**config.mk**
```make
export PLATFORM = ihp-sg13g2
export DESIGN_NAME = calc_engine
export DESIGN_NICKNAME = d
export VERILOG_FILES = /design/src/rtl/calc_pkg.sv /design/src/rtl/calc_regfile.sv /design/src/rtl/calc_engine.sv
export SDC_FILE = /design/constraint.sdc
export NUM_CORES = 1
export LEC_CHECK = 0
export BUFFER_PORTS_ARGS = -buffer_cell sg13g2_buf_2
export CORE_MARGIN = 20
export CORE_UTILIZATION = 25
export DETAILED_ROUTE_END_ITERATION = 7
export HOLD_SLACK_MARGIN = 0.08
export PLACE_DENSITY_LB_ADDON = 0.05
export RECOVER_POWER = 25
export SLEW_MARGIN = 20
export SYNTH_ARGS = -nofsm -noshare
export SYNTH_HDL_FRONTEND = slang
export SYNTH_HIERARCHICAL = 1
export SYNTH_SLANG_ARGS = --single-unit
```
**constraint.sdc**
```tcl
create_clock -name clk -period 1.6 [get_ports clk]
set_input_delay 0.48 -clock clk [delete_from_list [all_inputs] [get_ports clk]]
set_output_delay 0.48 -clock clk [all_outputs]
set_load 0.01 [all_outputs]
```
**src/rtl/calc_pkg.sv**
```systemverilog
// rtl/calc_pkg.sv - shared op codes, FSM states and operand-select bits for calc_engine
//
// Contents:
//   op_t / OP_*     3-bit operation codes
//   state_t / S_*   sequencing FSM state encodings
//   SRC_A_BIT/B_BIT bit positions within src_sel
package calc_pkg;

  typedef logic [2:0] op_t;
  typedef logic [2:0] state_t;

  localparam op_t OP_ADD  = 3'b000;
  localparam op_t OP_SUB  = 3'b001;
  localparam op_t OP_AND  = 3'b010;
  localparam op_t OP_OR   = 3'b011;
  localparam op_t OP_XOR  = 3'b100;
  localparam op_t OP_MUL  = 3'b101;
  localparam op_t OP_PASS = 3'b110;
  localparam op_t OP_CLR  = 3'b111;

  localparam state_t S_IDLE  = 3'd0;
  localparam state_t S_FETCH = 3'd1;
  localparam state_t S_EXEC  = 3'd2;
  localparam state_t S_MUL   = 3'd3;
  localparam state_t S_WB    = 3'd4;

  localparam int SRC_A_BIT = 0;
  localparam int SRC_B_BIT = 1;

endpackage

```
**src/rtl/calc_regfile.sv**
```systemverilog
// rtl/calc_regfile.sv - register file with two combinational reads and one synchronous write
//
// Ports:
//   clk, rst_n        clock, asynchronous active-low reset (clears every entry)
//   raddr_a/rdata_a   read port A (combinational)
//   raddr_b/rdata_b   read port B (combinational)
//   we, waddr, wdata  write port, captured on the rising edge when we=1
module calc_regfile #(
  parameter int WIDTH = 8,
  parameter int DEPTH = 4,
  localparam int AW = $clog2(DEPTH)
) (
  input  logic             clk,
  input  logic             rst_n,
  input  logic [AW-1:0]    raddr_a,
  output logic [WIDTH-1:0] rdata_a,
  input  logic [AW-1:0]    raddr_b,
  output logic [WIDTH-1:0] rdata_b,
  input  logic             we,
  input  logic [AW-1:0]    waddr,
  input  logic [WIDTH-1:0] wdata
);

  logic [WIDTH-1:0] mem [DEPTH];

  assign rdata_a = mem[raddr_a];
  assign rdata_b = mem[raddr_b];

  always_ff @(posedge clk or negedge rst_n) begin
    if (!rst_n) begin
      for (int i = 0; i < DEPTH; i++) begin
        mem[i] <= '0;
      end
    end else if (we) begin
      mem[waddr] <= wdata;
    end
  end

endmodule

```
**src/rtl/calc_engine.sv**
```systemverilog
// rtl/calc_engine.sv - sequenced calculator: operand fetch, ALU/iterative multiply, register write-back
//
// Ports:
//   clk, rst_n           clock, asynchronous active-low reset
//   start                command request, only honoured while busy=0
//   op, src_sel          operation and operand source selection
//   in1, in2             external operands
//   raa, rab, wa         register read addresses (A, B) and write-back address
//   busy                 high whenever a command is in flight
//   done                 one-cycle pulse when out/zero/carry are updated
//   out, zero, carry     registered result and flags of the last completed command
module calc_engine
  import calc_pkg::*;
#(
  parameter int WIDTH = 8,
  parameter int DEPTH = 4,
  localparam int AW = $clog2(DEPTH)
) (
  input  logic             clk,
  input  logic             rst_n,
  input  logic             start,
  input  logic [2:0]       op,
  input  logic [1:0]       src_sel,
  input  logic [WIDTH-1:0] in1,
  input  logic [WIDTH-1:0] in2,
  input  logic [AW-1:0]    raa,
  input  logic [AW-1:0]    rab,
  input  logic [AW-1:0]    wa,
  output logic             busy,
  output logic             done,
  output logic [WIDTH-1:0] out,
  output logic             zero,
  output logic             carry
);

  // Counter spans 0..WIDTH: WIDTH shift-add steps plus one finalising cycle.
  localparam int CW = $clog2(WIDTH + 1);
  localparam logic [CW-1:0] CNT_LAST = CW'(WIDTH);

  state_t             state;
  op_t                op_q;
  logic [1:0]         src_q;
  logic [WIDTH-1:0]   in1_q, in2_q;
  logic [AW-1:0]      raa_q, rab_q, wa_q;
  logic [WIDTH-1:0]   a_q, b_q;
  logic [2*WIDTH-1:0] mcand, acc;
  logic [CW-1:0]      cnt;
  logic [WIDTH-1:0]   res_q;
  logic               cy_q;
  logic [WIDTH-1:0]   out_q;
  logic               zero_q, carry_q, done_q;

  logic [WIDTH-1:0]   rd_a, rd_b;
  logic [WIDTH-1:0]   opnd_a, opnd_b;
  logic [WIDTH:0]     sum, dif;
  logic [WIDTH-1:0]   alu_res;
  logic               alu_cy;
  logic [2*WIDTH-1:0] acc_next;

  calc_regfile #(
    .WIDTH(WIDTH),
    .DEPTH(DEPTH)
  ) u_regfile (
    .clk    (clk),
    .rst_n  (rst_n),
    .raddr_a(raa_q),
    .rdata_a(rd_a),
    .raddr_b(rab_q),
    .rdata_b(rd_b),
    .we     (state == S_WB),
    .waddr  (wa_q),
    .wdata  (res_q)
  );

  assign opnd_a = src_q[SRC_A_BIT] ? rd_a : in1_q;
  assign opnd_b = src_q[SRC_B_BIT] ? rd_b : in2_q;

  // One extra MSB gives carry-out for ADD and borrow for SUB.
  assign sum = {1'b0, a_q} + {1'b0, b_q};
  assign dif = {1'b0, a_q} - {1'b0, b_q};

  always_comb begin
    alu_res = '0;
    alu_cy  = 1'b0;
    case (op_q)
      OP_ADD:  begin alu_res = sum[WIDTH-1:0]; alu_cy = sum[WIDTH]; end
      OP_SUB:  begin alu_res = dif[WIDTH-1:0]; alu_cy = dif[WIDTH]; end
      OP_AND:  alu_res = a_q & b_q;
      OP_OR:   alu_res = a_q | b_q;
      OP_XOR:  alu_res = a_q ^ b_q;
      OP_PASS: alu_res = a_q;
      default: alu_res = '0;
    endcase
  end

  // b_q is consumed LSB-first while mcand shifts left, so each step adds A*2^i.
  assign acc_next = b_q[0] ? (acc + mcand) : acc;

  always_ff @(posedge clk or negedge rst_n) begin
    if (!rst_n) begin
      state   <= S_IDLE;
      op_q    <= '0;
      src_q   <= '0;
      in1_q   <= '0;
      in2_q   <= '0;
      raa_q   <= '0;
      rab_q   <= '0;
      wa_q    <= '0;
      a_q     <= '0;
      b_q     <= '0;
      mcand   <= '0;
      acc     <= '0;
      cnt     <= '0;
      res_q   <= '0;
      cy_q    <= 1'b0;
      out_q   <= '0;
      zero_q  <= 1'b1;
      carry_q <= 1'b0;
      done_q  <= 1'b0;
    end else begin
      done_q <= 1'b0;
      case (state)
        S_IDLE: begin
          if (start) begin
            op_q  <= op;
            src_q <= src_sel;
            in1_q <= in1;
            in2_q <= in2;
            raa_q <= raa;
            rab_q <= rab;
            wa_q  <= wa;
            state <= S_FETCH;
          end
        end
        S_FETCH: begin
          a_q <= opnd_a;
          b_q <= opnd_b;
          if (op_q == OP_MUL) begin
            mcand <= {{WIDTH{1'b0}}, opnd_a};
            acc   <= '0;
            cnt   <= '0;
            state <= S_MUL;
          end else begin
            state <= S_EXEC;
          end
        end
        S_EXEC: begin
          res_q <= alu_res;
          cy_q  <= alu_cy;
          state <= S_WB;
        end
        S_MUL: begin
          if (cnt == CNT_LAST) begin
            res_q <= acc[WIDTH-1:0];
            cy_q  <= |acc[2*WIDTH-1:WIDTH];
            state <= S_WB;
          end else begin
            acc   <= acc_next;
            mcand <= mcand << 1;
            b_q   <= b_q >> 1;
            cnt   <= cnt + CW'(1);
          end
        end
        S_WB: begin
          out_q   <= res_q;
          zero_q  <= (res_q == '0);
          carry_q <= cy_q;
          done_q  <= 1'b1;
          state   <= S_IDLE;
        end
        default: state <= S_IDLE;
      endcase
    end
  end

  assign busy  = (state != S_IDLE);
  assign done  = done_q;
  assign out   = out_q;
  assign zero  = zero_q;
  assign carry = carry_q;

endmodule

```
==> summary.log, run 1 <==
[clocking] Clock Sinks 134
[final_layout] Antenna Cells 0
[route] number of remaining DRC errors 0
[floorplanning] number of tap cells added at floorplan 0
[sta] least setup slack across all paths after layout -0.0121 ns
[final_layout] filler cell count in the final layout 3711
[setup_path] worst endpoint required time 1.85 ns
[grt] number of global-route vias before repair 7288
[sta] number of max-fanout violations in the final report 1
[grt] total routing resource utilization after global routing 6.12%
[clocking] CTS tree built
[grt] pin count of the biggest net entering global routing 17
[final_layout] synthesis-to-finish area growth 19.8%
[final_layout] net total in the final layout 1065
[placement] worst setup slack before clock tree synthesis -0.0991 ns
[sta] worst hold-check slack 0.292 ns
[floorplanning] initial core utilization 25.5%
[yosys] sequential area share after synthesis 46.0%
[sta] RSZ-0062 raised after global routing true
[floorplanning] die area 77800 um2
[route] length of the first detailed-routing pass in iterations 4
[yosys] number of nets in the synthesized netlist 866
[setup_path] worst-path fanout max 4
[run_status] violated checks fanout limit, setup timing
[grt] antenna violations before repair 0
[setup_path] setup slack of the worst register-to-register path -0.01 ns
[sta] time the final worst path needs with I/O delays and setup 1.61 ns
[power] part of the total power dissipated in sequential elements 43.2%
[clocking] CTS buffer count 49
[power] Peak VDD IR 14300 uV
[route] number of nets with antenna violations after routing 0
[yosys] average instance area after synthesis 17.1 um2
[sta] Final Setup Violations 2
[sta] clock skew 0.0223 ns
[flow_run] max-capacitance violation count 0
[sta] tightest slew margin relative to the limit 87.9%
[sta] Worst Max-Slew Pin Slew 0.303 ns
[power] clock network power share 25.7%
[power] pwr dens 973 nW/um2
[worst_hold_path] type of the worst min-delay path input pin to flip-flop
[placement] Cell Area, Placed 15400 um2
[yosys] Synth Register Bits 134
[floorplanning] die extent in y 279 um
[power] total internal power 11800 uW
[yosys] Most used DFF post-synth dfrbpq_1
[power] sw power 4790 uW
[floorplanning] Die Span X 279 um
[setup_path] arrival time of the worst setup path 1.86 ns
[setup_path] critical path class flip-flop to flip-flop
[route] via count of the routed design 6699
[setup_path] element type at the critical path end flip-flop
[clocking] root buffer cell buf_8
[grt] first-pass GRT wire length 53300 um
[yosys] number of unique standard cell types used by synthesis 36
[final_layout] post-layout util 30.6%
[final_layout] Multi-input gate area 6910 um2
[placement] count of input and output buffers 41
[route] average detailed-routed wire length per instance 34.4 um
[setup_path] Critical Path Start Type flip-flop
[sta] highest achievable clock rate 0.620 GHz
[floorplanning] number of rows created at floorplan 62
[power] Combinational Power Share 31.1%
[power] sw frac 28.8%
[route] count of routing violations after the opening detailed-route iteration 285
[placement] Final HPWL DP 27700 um
[sta] Period Utilization, post-route 101%
[clocking] Max clock buf depth 3
[sta] count of final hold-check violations 0
[final_layout] combined flip-flop and latch cell area 6580 um2
[placement] routability cong. 0.495
[yosys] count of yosys warnings during synthesis 4
[floorplanning] core footprint 55900 um2
[clocking] number of levels the H-tree was split into 5
[clocking] clock-pin slew of the registers on the worst-case setup and hold paths 0.03 ns
[yosys] cell count after synthesis 836
[final_layout] share of post-route cells with drive strength above 1 15.1%
[sta] final number of max-transition violations 0
[run_status] run status finished, violations left
[floorplanning] io pins 42
[power] overall power after layout 16600 uW
[route] DR vias/cell 6.45
[route] Final Routed Wirelength 35700 um
[yosys] Netlist Area Pre-Place 14300 um2
[power] P_leak 2.52 uW
[grt] sum of overflow across all layers after global routing 0
[final_layout] fin area 17100 um2
[clocking] later-pin clock latency in the skew report 0.38 ns
-- path summary, 6_finish.rpt --
kind / cells after the start / to / startpoint
min reg2reg: 1 / in2_q[2]$_DFFE_PN0P_ / in2_q[2]$_DFFE_PN0P_
max reg2reg: 11 / res_q[5]$_DFFE_PN0P_ / b_q[0]$_DFFE_PN0P_
max in group asynchronous: 4 / b_q[1]$_DFFE_PN0P_ / rst_n
max: 11 / res_q[5]$_DFFE_PN0P_ / b_q[0]$_DFFE_PN0P_
min: 2 / rab_q[1]$_DFFE_PN0P_ / rab[1]
min in group asynchronous: 2 / u_regfile/mem[28]$_DFFE_PN0P_ / rst_n
-- per-layer routing --
layer	routed length (um)	share of wire (%)	up-vias	global-route usage, %
Metal3	16500	46	94	10.4
Metal4	732	2.0	6	0.133
Metal1	-	-	3485	-
Metal2	18400	51	3114	14.3
Metal5	54	0.15	-	0
-- sequential cells by signal (all words and copies together), names as in the netlist, 3 cells and up --
register / cells
state: 3
in1_q: 8
mcand: 16
cnt: 4
op_q: 3
res_q: 8
u_regfile/mem: 32
b_q: 8
a_q: 8
in2_q: 8
out: 8
acc: 16
-- placed cells by master (no fill, tap or decap), types with 20 or more instances in the layout --
cell type  netlist  routed
mux2_1          85      85
a221oi_1        20      20
nor2_1          53      49
nand3_1         21      21
buf_1           54     144
o21ai_1         84      84
a21o_1          23      23
inv_1           47      53
dfrbpq_1       134     124
buf_2            6      64
a21oi_1         48      44
buf_8            4      37
nand2_1         70      67
-- cell type report --
class / count / area share [%]
multi-input cells: 584 / 40.4
flip-flops and latches: 134 / 38.5
repair buffers: 215 / 10.3
clock buffers: 49 / 8.80
inverters: 51 / 1.73
clock inverters: 6 / 0.191
-- cell usage after synthesis (2+ instances only) --
library cell | number | area, um2
mux4_1 | 16 | 610
inv_1 | 47 | 256
a21oi_1 | 48 | 435
buf_8 | 4 | 94.3
nor2b_1 | 20 | 181
xor2_1 | 7 | 102
nand3b_1 | 7 | 88.9
nor2_1 | 53 | 385
nand3_1 | 21 | 191
buf_4 | 3 | 43.5
and4_1 | 3 | 43.5
nand2b_1 | 19 | 172
buf_1 | 54 | 392
or2_1 | 3 | 27.2
nand2_1 | 70 | 508
nor3_1 | 13 | 118
inv_2 | 2 | 14.5
xnor2_1 | 12 | 174
mux2_1 | 85 | 1540
o21ai_1 | 84 | 762
buf_2 | 6 | 54.4
inv_4 | 2 | 21.8
and3_1 | 5 | 63.5
a221oi_1 | 20 | 290
or3_1 | 8 | 102
dfrbpq_1 | 134 | 6560
and2_1 | 14 | 127
nor3_2 | 2 | 32.7
nand4_1 | 16 | 174
nor4_1 | 11 | 120
or4_1 | 3 | 43.5
a22oi_1 | 18 | 195
a21o_1 | 23 | 292
-- power groups by stage --
stage | registers, uW | clock network, uW | logic, uW
2_1_floorplan | 6730 | 0 | 3700
3_3_place_gp | 7200 | 0 | 5150
3_5_place_dp | 7230 | 0 | 5130
4_1_cts | 7200 | 4340 | 5210
5_1_grt | 7340 | 4520 | 5750
6_report | 7180 | 4270 | 5170
-- stage by stage --
| step | TNS (ns) | std cells |
|---|---|---|
| 4_1_cts | -0.0254 | 1032 |
| 5_1_grt | -0.784 | 1039 |
| 6_report | -0.0139 | 1039 |
| 2_1_floorplan | 0 | 836 |
| 3_5_place_dp | -0.227 | 974 |
| 3_3_place_gp | -0.0742 | 974 |
-- cell families after synthesis --
kind of cell              share of synthesized area [%]
AOI/OAI and AO/OA                                  14.1
xor gates and xnor gates                           1.93
buffers and inverters                              6.15
DFF                                                46.0
muxes                                              15.1
and+or+nand+nor                                    16.7
-- worst max-delay path, cell delays in order (launching register included) --
cell	delay, ns
dfrbpq_2	0.19
nor2b_2	0.11
o21ai_1	0.09
buf_1	0.10
a21oi_2	0.08
a21oi_2	0.06
a221oi_1	0.27
o21ai_1	0.11
a21o_1	0.13
a221oi_1	0.15
buf_2	0.12
a21o_1	0.07
-- repair_timing --
action / in CTS / in global routing
endpoints found under the hold margin: 0 / 0
endpoints found under the setup margin: 5 / 38
pin swaps: 6 / 37
setup buffers: 3 / 10
resized for setup: 6 / 27
hold buffers: 0 / 0
gates cloned: 0 / 0
Power figures use the tool's default switching activity.
==> inputs of run 2 (changes only) <==
--- a/config.mk
+++ b/config.mk
@@ -6,6 +6,7 @@
 export NUM_CORES = 1
 export LEC_CHECK = 0
 export BUFFER_PORTS_ARGS = -buffer_cell sg13g2_buf_2
+export CORE_ASPECT_RATIO = 2
 export CORE_MARGIN = 20
 export CORE_UTILIZATION = 25
 export DETAILED_ROUTE_END_ITERATION = 7
@@ -15,5 +16,4 @@
 export SLEW_MARGIN = 20
 export SYNTH_ARGS = -nofsm -noshare
 export SYNTH_HDL_FRONTEND = slang
-export SYNTH_HIERARCHICAL = 1
 export SYNTH_SLANG_ARGS = --single-unit
==> run 2 against run 1 <==
The flow still finishes with violations (fanout limit, setup timing). Final cell count shrank 0.67%. Combinational power increased by 18%. Register-to-register slack worse by 0.26 ns. Synthesized cell count is 1.6% lower. Die area fell by 0.29%. Critical path depth increased by 2. Sequential share of layout area down 1.1 points. Critical path type unchanged. Critical endpoint is now acc[14]$_DFFE_PN0P_. Largest cell class is now flip-flops and latches.
==> summary.log, run 2 <==
[final_layout] top library cells by usage in the layout, fill and taps aside buf_1, dfrbpq_1, o21ai_1
[placement] Post-Place Cells 958 [-1.6%]
[run_status] run status finished, violations left
[setup_path] largest stage delay on the critical path 0.20 ns [-0.07 ns]
[clocking] clock-pin slew of the registers on the worst-case setup and hold paths 0.02 ns [about the same]
[worst_hold_path] type of the worst min-delay path flip-flop to flip-flop
[yosys] average instance area after synthesis 17.0 um2 [-0.51%]
[sta] number of max-fanout violations in the final report 1 [unchanged]
[placement] routability cong. 0.496 [+0.20%]
[final_layout] most common cell after layout, fill and taps aside buf_1
[power] Peak VDD IR 29000 uV [+100%]
[route] via count of the routed design 6704 [+0.075%]
[final_layout] post-layout util 32.1% [+1.5 points]
[floorplanning] number of rows created at floorplan 87 [+40%]
[floorplanning] number of tap cells added at floorplan 0 [unchanged]
[yosys] number of unique standard cell types used by synthesis 33 [-8.3%]
[yosys] most frequent cells after synthesis dfrbpq_1, o21ai_1, a21oi_1, buf_1, mux2_1
[route] DR vias/cell 6.50 [+0.75%]
[route] length of routed wiring on Metal2 24700 um [+34%]
[floorplanning] io pins 42 [unchanged]
[placement] count of input and output buffers 41 [unchanged]
[power] pwr dens 1110 nW/um2 [+14%]
[final_layout] number of flip-flops under the largest register name 32 [unchanged]
[sta] time the final worst path needs with I/O delays and setup 1.88 ns [+0.265 ns]
[final_layout] register with the most flip-flops u_regfile.mem
[power] P_leak 2.44 uW [-3.2%]
[yosys] Synth Register Bits 134 [unchanged]
[sta] Worst Max-Slew Pin Slew 0.412 ns [+0.110 ns]
[sta] count of final hold-check violations 0 [unchanged]
[route] Metal3 Wirelength 12300 um [-26%]
[run_status] violated checks fanout limit, setup timing
[power] overall power after layout 19500 uW [+17%]
[grt] first-pass GRT wire length 55700 um [+4.6%]
[sta] final number of max-transition violations 0 [unchanged]
[yosys] most common cell in the synthesized netlist dfrbpq_1
[floorplanning] die area 77500 um2 [-0.29%]
[grt] antenna violations before repair 0 [unchanged]
[setup_path] arrival time of the worst setup path 2.03 ns [+0.17 ns]
[sta] tightest slew margin relative to the limit 83.6% [-4.4 points]
[final_layout] Antenna Cells 0 [unchanged]
[sta] highest achievable clock rate 0.533 GHz [-14%]
[power] Combinational Power Share 31.4% [+0.3 points]
[route] Final Routed Wirelength 38600 um [+8.0%]
[clocking] Clock Sinks 134 [unchanged]
[setup_path] worst-path fanout max 4 [unchanged]
[clocking] CTS tree built
[setup_path] worst endpoint required time 1.76 ns [-0.09 ns]
[power] part of the total power dissipated in sequential elements 38.0% [-5.2 points]
[clocking] number of levels the H-tree was split into 5 [unchanged]
[final_layout] Top Registers u_regfile.mem: 32 flops, acc: 16 flops, mcand: 16 flops
[power] clock network power share 30.6% [+4.9 points]
[setup_path] cell breakdown of the critical path a21oi_2 -> a221oi_1 -> buf_2 -> o21ai_1 -> a21o_1 -> nand4_1 -> a221oi_1 -> buf_2 -> nor3_2 -> nor4_2 -> xor2_1 -> a21oi_1 -> o21ai_1
[grt] total routing resource utilization after global routing 6.83% [+0.72 points]
[route] average detailed-routed wire length per instance 37.4 um [+8.8%]
[yosys] number of nets in the synthesized netlist 853 [-1.5%]
[placement] worst setup slack before clock tree synthesis -0.367 ns [-0.268 ns]
[placement] Final HPWL DP 31200 um [+12%]
[setup_path] critical path class flip-flop to flip-flop
[yosys] cell type with the highest aggregate area in the netlist dfrbpq_1
[route] number of nets with antenna violations after routing 0 [unchanged]
[flow_run] max-capacitance violation count 0 [unchanged]
[floorplanning] Die Span X 207 um [-26%]
[route] length of the first detailed-routing pass in iterations 5 [+1]
[route] count of routing violations after the opening detailed-route iteration 314 [+10%]
[final_layout] net total in the final layout 1058 [-0.66%]
[clocking] later-pin clock latency in the skew report 0.30 ns [-0.08 ns]
[power] total internal power 13700 uW [+16%]
[final_layout] synthesis-to-finish area growth 25.8%
[floorplanning] die extent in y 374 um [+34%]
[route] total length of routed Metal4 wires 1620 um [+120%]
[setup_path] Critical Path Start Type flip-flop
[clocking] root buffer cell buf_16
[power] sw frac 29.5% [+0.67 points]
[final_layout] share of post-route cells with drive strength above 1 16.3% [+1.2 points]
[floorplanning] initial core utilization 25.5% [about the same]
[yosys] sequential area share after synthesis 47.0% [+0.97 points]
[sta] least setup slack across all paths after layout -0.277 ns [-0.265 ns]
[clocking] total of hold buffers inserted after clock tree synthesis 0 [unchanged]
[grt] sum of overflow across all layers after global routing 0 [unchanged]
[yosys] count of yosys warnings during synthesis 1 [-3]
[yosys] Netlist Area Pre-Place 14000 um2 [-2.1%]
[sta] Period Utilization, post-route 117% [+17 points]
[sta] RSZ-0062 raised after global routing true
[yosys] ranking of synthesized cells by area dfrbpq_1, mux2_1, o21ai_1
[clocking] CTS buffer count 49 [unchanged]
[grt] pin count of the biggest net entering global routing 17 [unchanged]
[yosys] Most used DFF post-synth dfrbpq_1
[yosys] share of the synthesized area in the top cell type 47.0% [+0.97 points]
[route] number of remaining DRC errors 0 [unchanged]
[sta] worst hold-check slack 0.305 ns [+0.0136 ns]
[grt] number of global-route vias before repair 6731 [-7.6%]
[yosys] cell count after synthesis 823 [-1.6%]
[power] sw power 5740 uW [+20%]
[clocking] Max clock buf depth 3 [unchanged]
[sta] clock skew 0.0127 ns [-0.00964 ns]
[sta] Final Setup Violations 12 [+10]
[setup_path] cell with the largest stage delay on the worst path dfrbpq_1
[setup_path] element type at the critical path end flip-flop
[final_layout] Final Non-Filler Cells 1032 [-0.67%]
[floorplanning] core footprint 54800 um2 [-2.0%]
run 2: kinds of logic (layout without fill, tap and decap cells):
family,after synthesis,after routing,synth area share (%)
flip-flops,134,134,47.0
XOR/XNOR,29,29,3.01
AO/OA/AOI/OAI,209,209,14.7
multiplexers,87,87,13.6
AND/OR/NAND/NOR,232,232,14.5
buffers and inverters,132,341,7.26
run 2: worst paths after layout:
| path | startpoint | end | slack [ns] | depth (start not counted) |
|---|---|---|---|---|
| worst max-delay path | mcand[2]$_DFFE_PN0P_ | acc[14]$_DFFE_PN0P_ | -0.28 | 13 |
| worst min-delay path | zero$_DFFE_PN1P_ | zero$_DFFE_PN1P_ | 0.31 | 2 |
| worst max register to register | mcand[2]$_DFFE_PN0P_ | acc[14]$_DFFE_PN0P_ | -0.28 | 13 |
| worst min register to register | zero$_DFFE_PN1P_ | zero$_DFFE_PN1P_ | 0.31 | 2 |
| max in group asynchronous | rst_n | b_q[4]$_DFFE_PN0P_ | 0.40 | 4 |
| min in group asynchronous | rst_n | out[6]$_DFFE_PN0P_ | 0.65 | 2 |
run 2: layout make-up:
class	instances	area, um2
fill	3599	37200
sequential	134	6580
multi-input combinational	557	6540
clock buffer	49	2220
timing repair buffer	242	1960
inverter	44	240
clock inverter	6	32.7
run 2: per-stage QoR:
stage	TNS (ns)	instance area, um2
finish	-2.17	17600
global route	-4.34	17600
CTS	-2.51	17500
detailed placement	-2.90	15000
global placement	-2.66	15000
floorplan	-0.705	14000
run 2: critical path: cells and delay by family (launching register included):
family / cells / cell delay (ns)
DFF: 1 / 0.20
xor gates and xnor gates: 1 / 0.16
AOI/OAI and AO/OA: 7 / 0.79
and+or+nand+nor: 3 / 0.36
buffers and inverters: 2 / 0.24
run 2: repair_timing:
| item | 4_1_cts | 5_1_grt |
|---|---|---|
| endpoints found under the setup margin | 14 | 30 |
| pin swaps | 39 | 40 |
| setup buffers | 19 | 14 |
| hold endpoints to repair | 0 | 0 |
| resized for setup | 27 | 13 |
run 2: power by group through the flow:
stage	clock network, uW	registers [uW]	logic [uW]
after global routing	6170	7580	6780
after floorplan	0	6770	4310
after global placement	0	7420	5880
final	5960	7410	6100
after detailed placement	0	7440	5870
after CTS	6010	7440	6120
run 2: metal layers:
metal / up-vias / global-route usage, % / part of all wire [%]
Metal1: 3397 / - / -
Metal2: 3140 / 20.4 / 64
Metal4: 0 / 0.623 / 4.2
Metal3: 167 / 7.78 / 32
Metal5: - / 0 / 0
==> inputs of run 3 (changes only) <==
--- a/config.mk
+++ b/config.mk
@@ -13,6 +13,7 @@
 export HOLD_SLACK_MARGIN = 0.08
 export PLACE_DENSITY_LB_ADDON = 0.05
 export RECOVER_POWER = 25
+export SKIP_CTS_REPAIR_TIMING = 1
 export SLEW_MARGIN = 20
 export SYNTH_ARGS = -nofsm -noshare
 export SYNTH_HDL_FRONTEND = slang
==> run 3 against run 2 <==
The run still ends with fanout limit, setup timing unresolved. Fmax decreased by 1.8%. Register-to-register slack got worse by 0.03 ns. Final cell count decreased by 0.78%. Largest cell class unchanged. Largest power group unchanged.
==> summary.log, run 3 (same netlist as run 2, synthesis figures left out) <==
[sta] worst hold-check slack 0.305 ns [+0.00000300 ns]
[grt] sum of overflow across all layers after global routing 0 [unchanged]
[run_status] run status finished, violations left
[sta] RSZ-0062 raised after global routing true
[clocking] root buffer cell buf_16
[worst_hold_path] hold path start zero$_DFFE_PN1P_
[flow_run] max-capacitance violation count 0 [unchanged]
[power] pwr dens 1110 nW/um2 [about the same]
[run_status] violated checks fanout limit, setup timing
[power] P_leak 2.44 uW [+0.14%]
[final_layout] Final Non-Filler Cells 1024 [-0.78%]
[setup_path] reg-to-reg critical path endpoint acc[14]$_DFFE_PN0P_
[grt] total routing resource utilization after global routing 6.79% [-0.048 points]
[setup_path] worst endpoint required time 1.76 ns [about the same]
[sta] final number of max-transition violations 0 [unchanged]
[final_layout] share of post-route cells with drive strength above 1 15.7% [-0.56 points]
[sta] highest achievable clock rate 0.523 GHz [-1.8%]
[route] via count of the routed design 6622 [-1.2%]
[placement] routability cong. 0.496 [unchanged]
[worst_hold_path] type of the worst min-delay path flip-flop to flip-flop
[final_layout] post-layout util 31.9% [-0.14 points]
[sta] Worst Max-Slew Pin Slew 0.390 ns [-0.0222 ns]
[setup_path] element type at the critical path end flip-flop
[clocking] number of levels the H-tree was split into 5 [unchanged]
[placement] Post-Place Cells 958 [unchanged]
[sta] time the final worst path needs with I/O delays and setup 1.91 ns [+0.0339 ns]
[setup_path] Critical R2R Launch acc[0]$_DFFE_PN0P_
[route] Final Routed Wirelength 38400 um [-0.51%]
[final_layout] combined flip-flop and latch cell area 6580 um2 [about the same]
[route] average detailed-routed wire length per instance 37.5 um [+0.27%]
[placement] Cell Area, Placed 15000 um2 [unchanged]
[route] total length of routed Metal4 wires 1560 um [-3.2%]
[floorplanning] number of rows created at floorplan 87 [unchanged]
[route] number of remaining DRC errors 0 [unchanged]
[final_layout] Antenna Cells 0 [unchanged]
[grt] number of global-route vias before repair 6633 [-1.5%]
[floorplanning] core footprint 54800 um2 [unchanged]
[route] length of the first detailed-routing pass in iterations 4 [-1]
[final_layout] Top Registers u_regfile.mem: 32 flops, acc: 16 flops, mcand: 16 flops
[floorplanning] Die Span X 207 um [unchanged]
[floorplanning] die area 77500 um2 [unchanged]
[final_layout] fin area 17500 um2 [-0.42%]
[setup_path] Critical Path Start Type flip-flop
[final_layout] synthesis-to-finish area growth 25.3%
[setup_path] critical path class flip-flop to flip-flop
[grt] first-pass GRT wire length 55200 um [-0.96%]
[sta] count of final hold-check violations 0 [unchanged]
[grt] routing usage on Metal3 7.70% [-0.085 points]
[floorplanning] io pins 42 [unchanged]
[clocking] CTS tree built
[sta] number of max-fanout violations in the final report 1 [unchanged]
[route] Metal3 Wirelength 12200 um [-0.20%]
[grt] global routing usage on Metal2 20.4% [about the same]
[setup_path] worst-path fanout max 3 [-1]
[clocking] CTS buffer count 49 [unchanged]
[power] overall power after layout 19400 uW [-0.37%]
[route] length of routed wiring on Metal2 24600 um [-0.47%]
[final_layout] filler cell count in the final layout 3606 [+0.19%]
[floorplanning] initial core utilization 25.5% [unchanged]
[grt] Metal4 usage 0.531% [-0.091 points]
[grt] routing layer with the top usage in global route Metal2
[sta] Final Setup Violations 12 [unchanged]
[placement] Final HPWL DP 31200 um [unchanged]
[placement] count of input and output buffers 41 [unchanged]
[sta] tightest slew margin relative to the limit 84.4% [+0.88 points]
[worst_hold_path] hold endpoint zero$_DFFE_PN1P_
[route] DR vias/cell 6.47 [-0.45%]
[grt] pin count of the biggest net entering global routing 17 [unchanged]
[power] Peak VDD IR 29000 uV [about the same]
[route] count of routing violations after the opening detailed-route iteration 356 [+13%]
[clocking] later-pin clock latency in the skew report 0.30 ns [about the same]
[final_layout] number of flip-flops under the largest register name 32 [unchanged]
[final_layout] most common cell after layout, fill and taps aside buf_1
[setup_path] Worst setup startpoint acc[0]$_DFFE_PN0P_
[setup_path] setup slack of the worst register-to-register path -0.31 ns [-0.03 ns]
[worst_hold_path] Hold Crit Depth 2 [unchanged]
[route] number of nets with antenna violations after routing 0 [unchanged]
[floorplanning] die extent in y 374 um [unchanged]
[setup_path] logic depth of the worst register-to-register path 13 [unchanged]
[floorplanning] number of tap cells added at floorplan 0 [unchanged]
[final_layout] register with the most flip-flops u_regfile.mem
[sta] Period Utilization, post-route 119% [+2.1 points]
[final_layout] net total in the final layout 1050 [-0.76%]
[setup_path] arrival time of the worst setup path 2.07 ns [+0.04 ns]
[final_layout] Multi-input gate area 6520 um2 [-0.39%]
[clocking] Max clock buf depth 3 [unchanged]
[clocking] clock-pin slew of the registers on the worst-case setup and hold paths 0.02 ns [about the same]
[clocking] Clock Sinks 134 [unchanged]
[final_layout] top library cells by usage in the layout, fill and taps aside buf_1, dfrbpq_1, o21ai_1
[grt] antenna violations before repair 0 [unchanged]
[sta] least setup slack across all paths after layout -0.311 ns [-0.0339 ns]
[sta] clock skew 0.0132 ns [+0.000535 ns]
==> run 3: area by class of cell <==
type | instances | area share (%)
clock inverters | 6 | 0.187
inverters | 44 | 1.37
clock buffers | 49 | 12.7
flip-flops and latches | 134 | 37.6
multi-input cells | 557 | 37.2
repair buffers | 234 | 10.9
==> run 3: how the worst max path moves through the flow <==
| stage | endpoint | slack, ns |
|---|---|---|
| final | acc[14]$_DFFE_PN0P_ | -0.31 |
| after global routing | acc[11]$_DFFE_PN0P_ | -0.47 |
| after CTS | acc[14]$_DFFE_PN0P_ | -0.40 |
| after detailed placement | acc[15]$_DFFE_PN0P_ | -0.37 |
| after global placement | acc[15]$_DFFE_PN0P_ | -0.34 |
| after floorplan | acc[15]$_DFFE_PN0P_ | -0.19 |
==> run 3: per-layer routing <==
metal / up-vias / part of all wire [%]
Metal1: 3386 / -
Metal2: 3081 / 64
Metal4: 0 / 4.1
Metal5: - / 0
Metal3: 155 / 32
==> run 3: report_power, final <==
| group | switching, uW | internal, uW |
|---|---|---|
| combinational | 3190 | 2850 |
| clock | 1510 | 4440 |
| sequential | 969 | 6430 |
| total | 5680 | 13700 |
==> run 3: worst max-delay path: stages, from the launching register on <==
cell and delay (ns):
dfrbpq_2 0.19, a21oi_2 0.08, a221oi_1 0.11, buf_2 0.11
o21ai_1 0.14, a21o_1 0.15, nand4_1 0.13, a221oi_1 0.17
buf_2 0.13, nor3_2 0.06, nor4_2 0.16, xor2_1 0.16
a21oi_1 0.10, o21ai_1 0.10
==> run 3: metrics by stage <==
step                setup TNS [ns]  setup WS, ns
floorplan                   -0.705        -0.192
global placement             -2.66        -0.338
detailed placement           -2.90        -0.367
CTS                          -3.53        -0.397
global route                 -4.71        -0.474
finish                       -2.30        -0.311
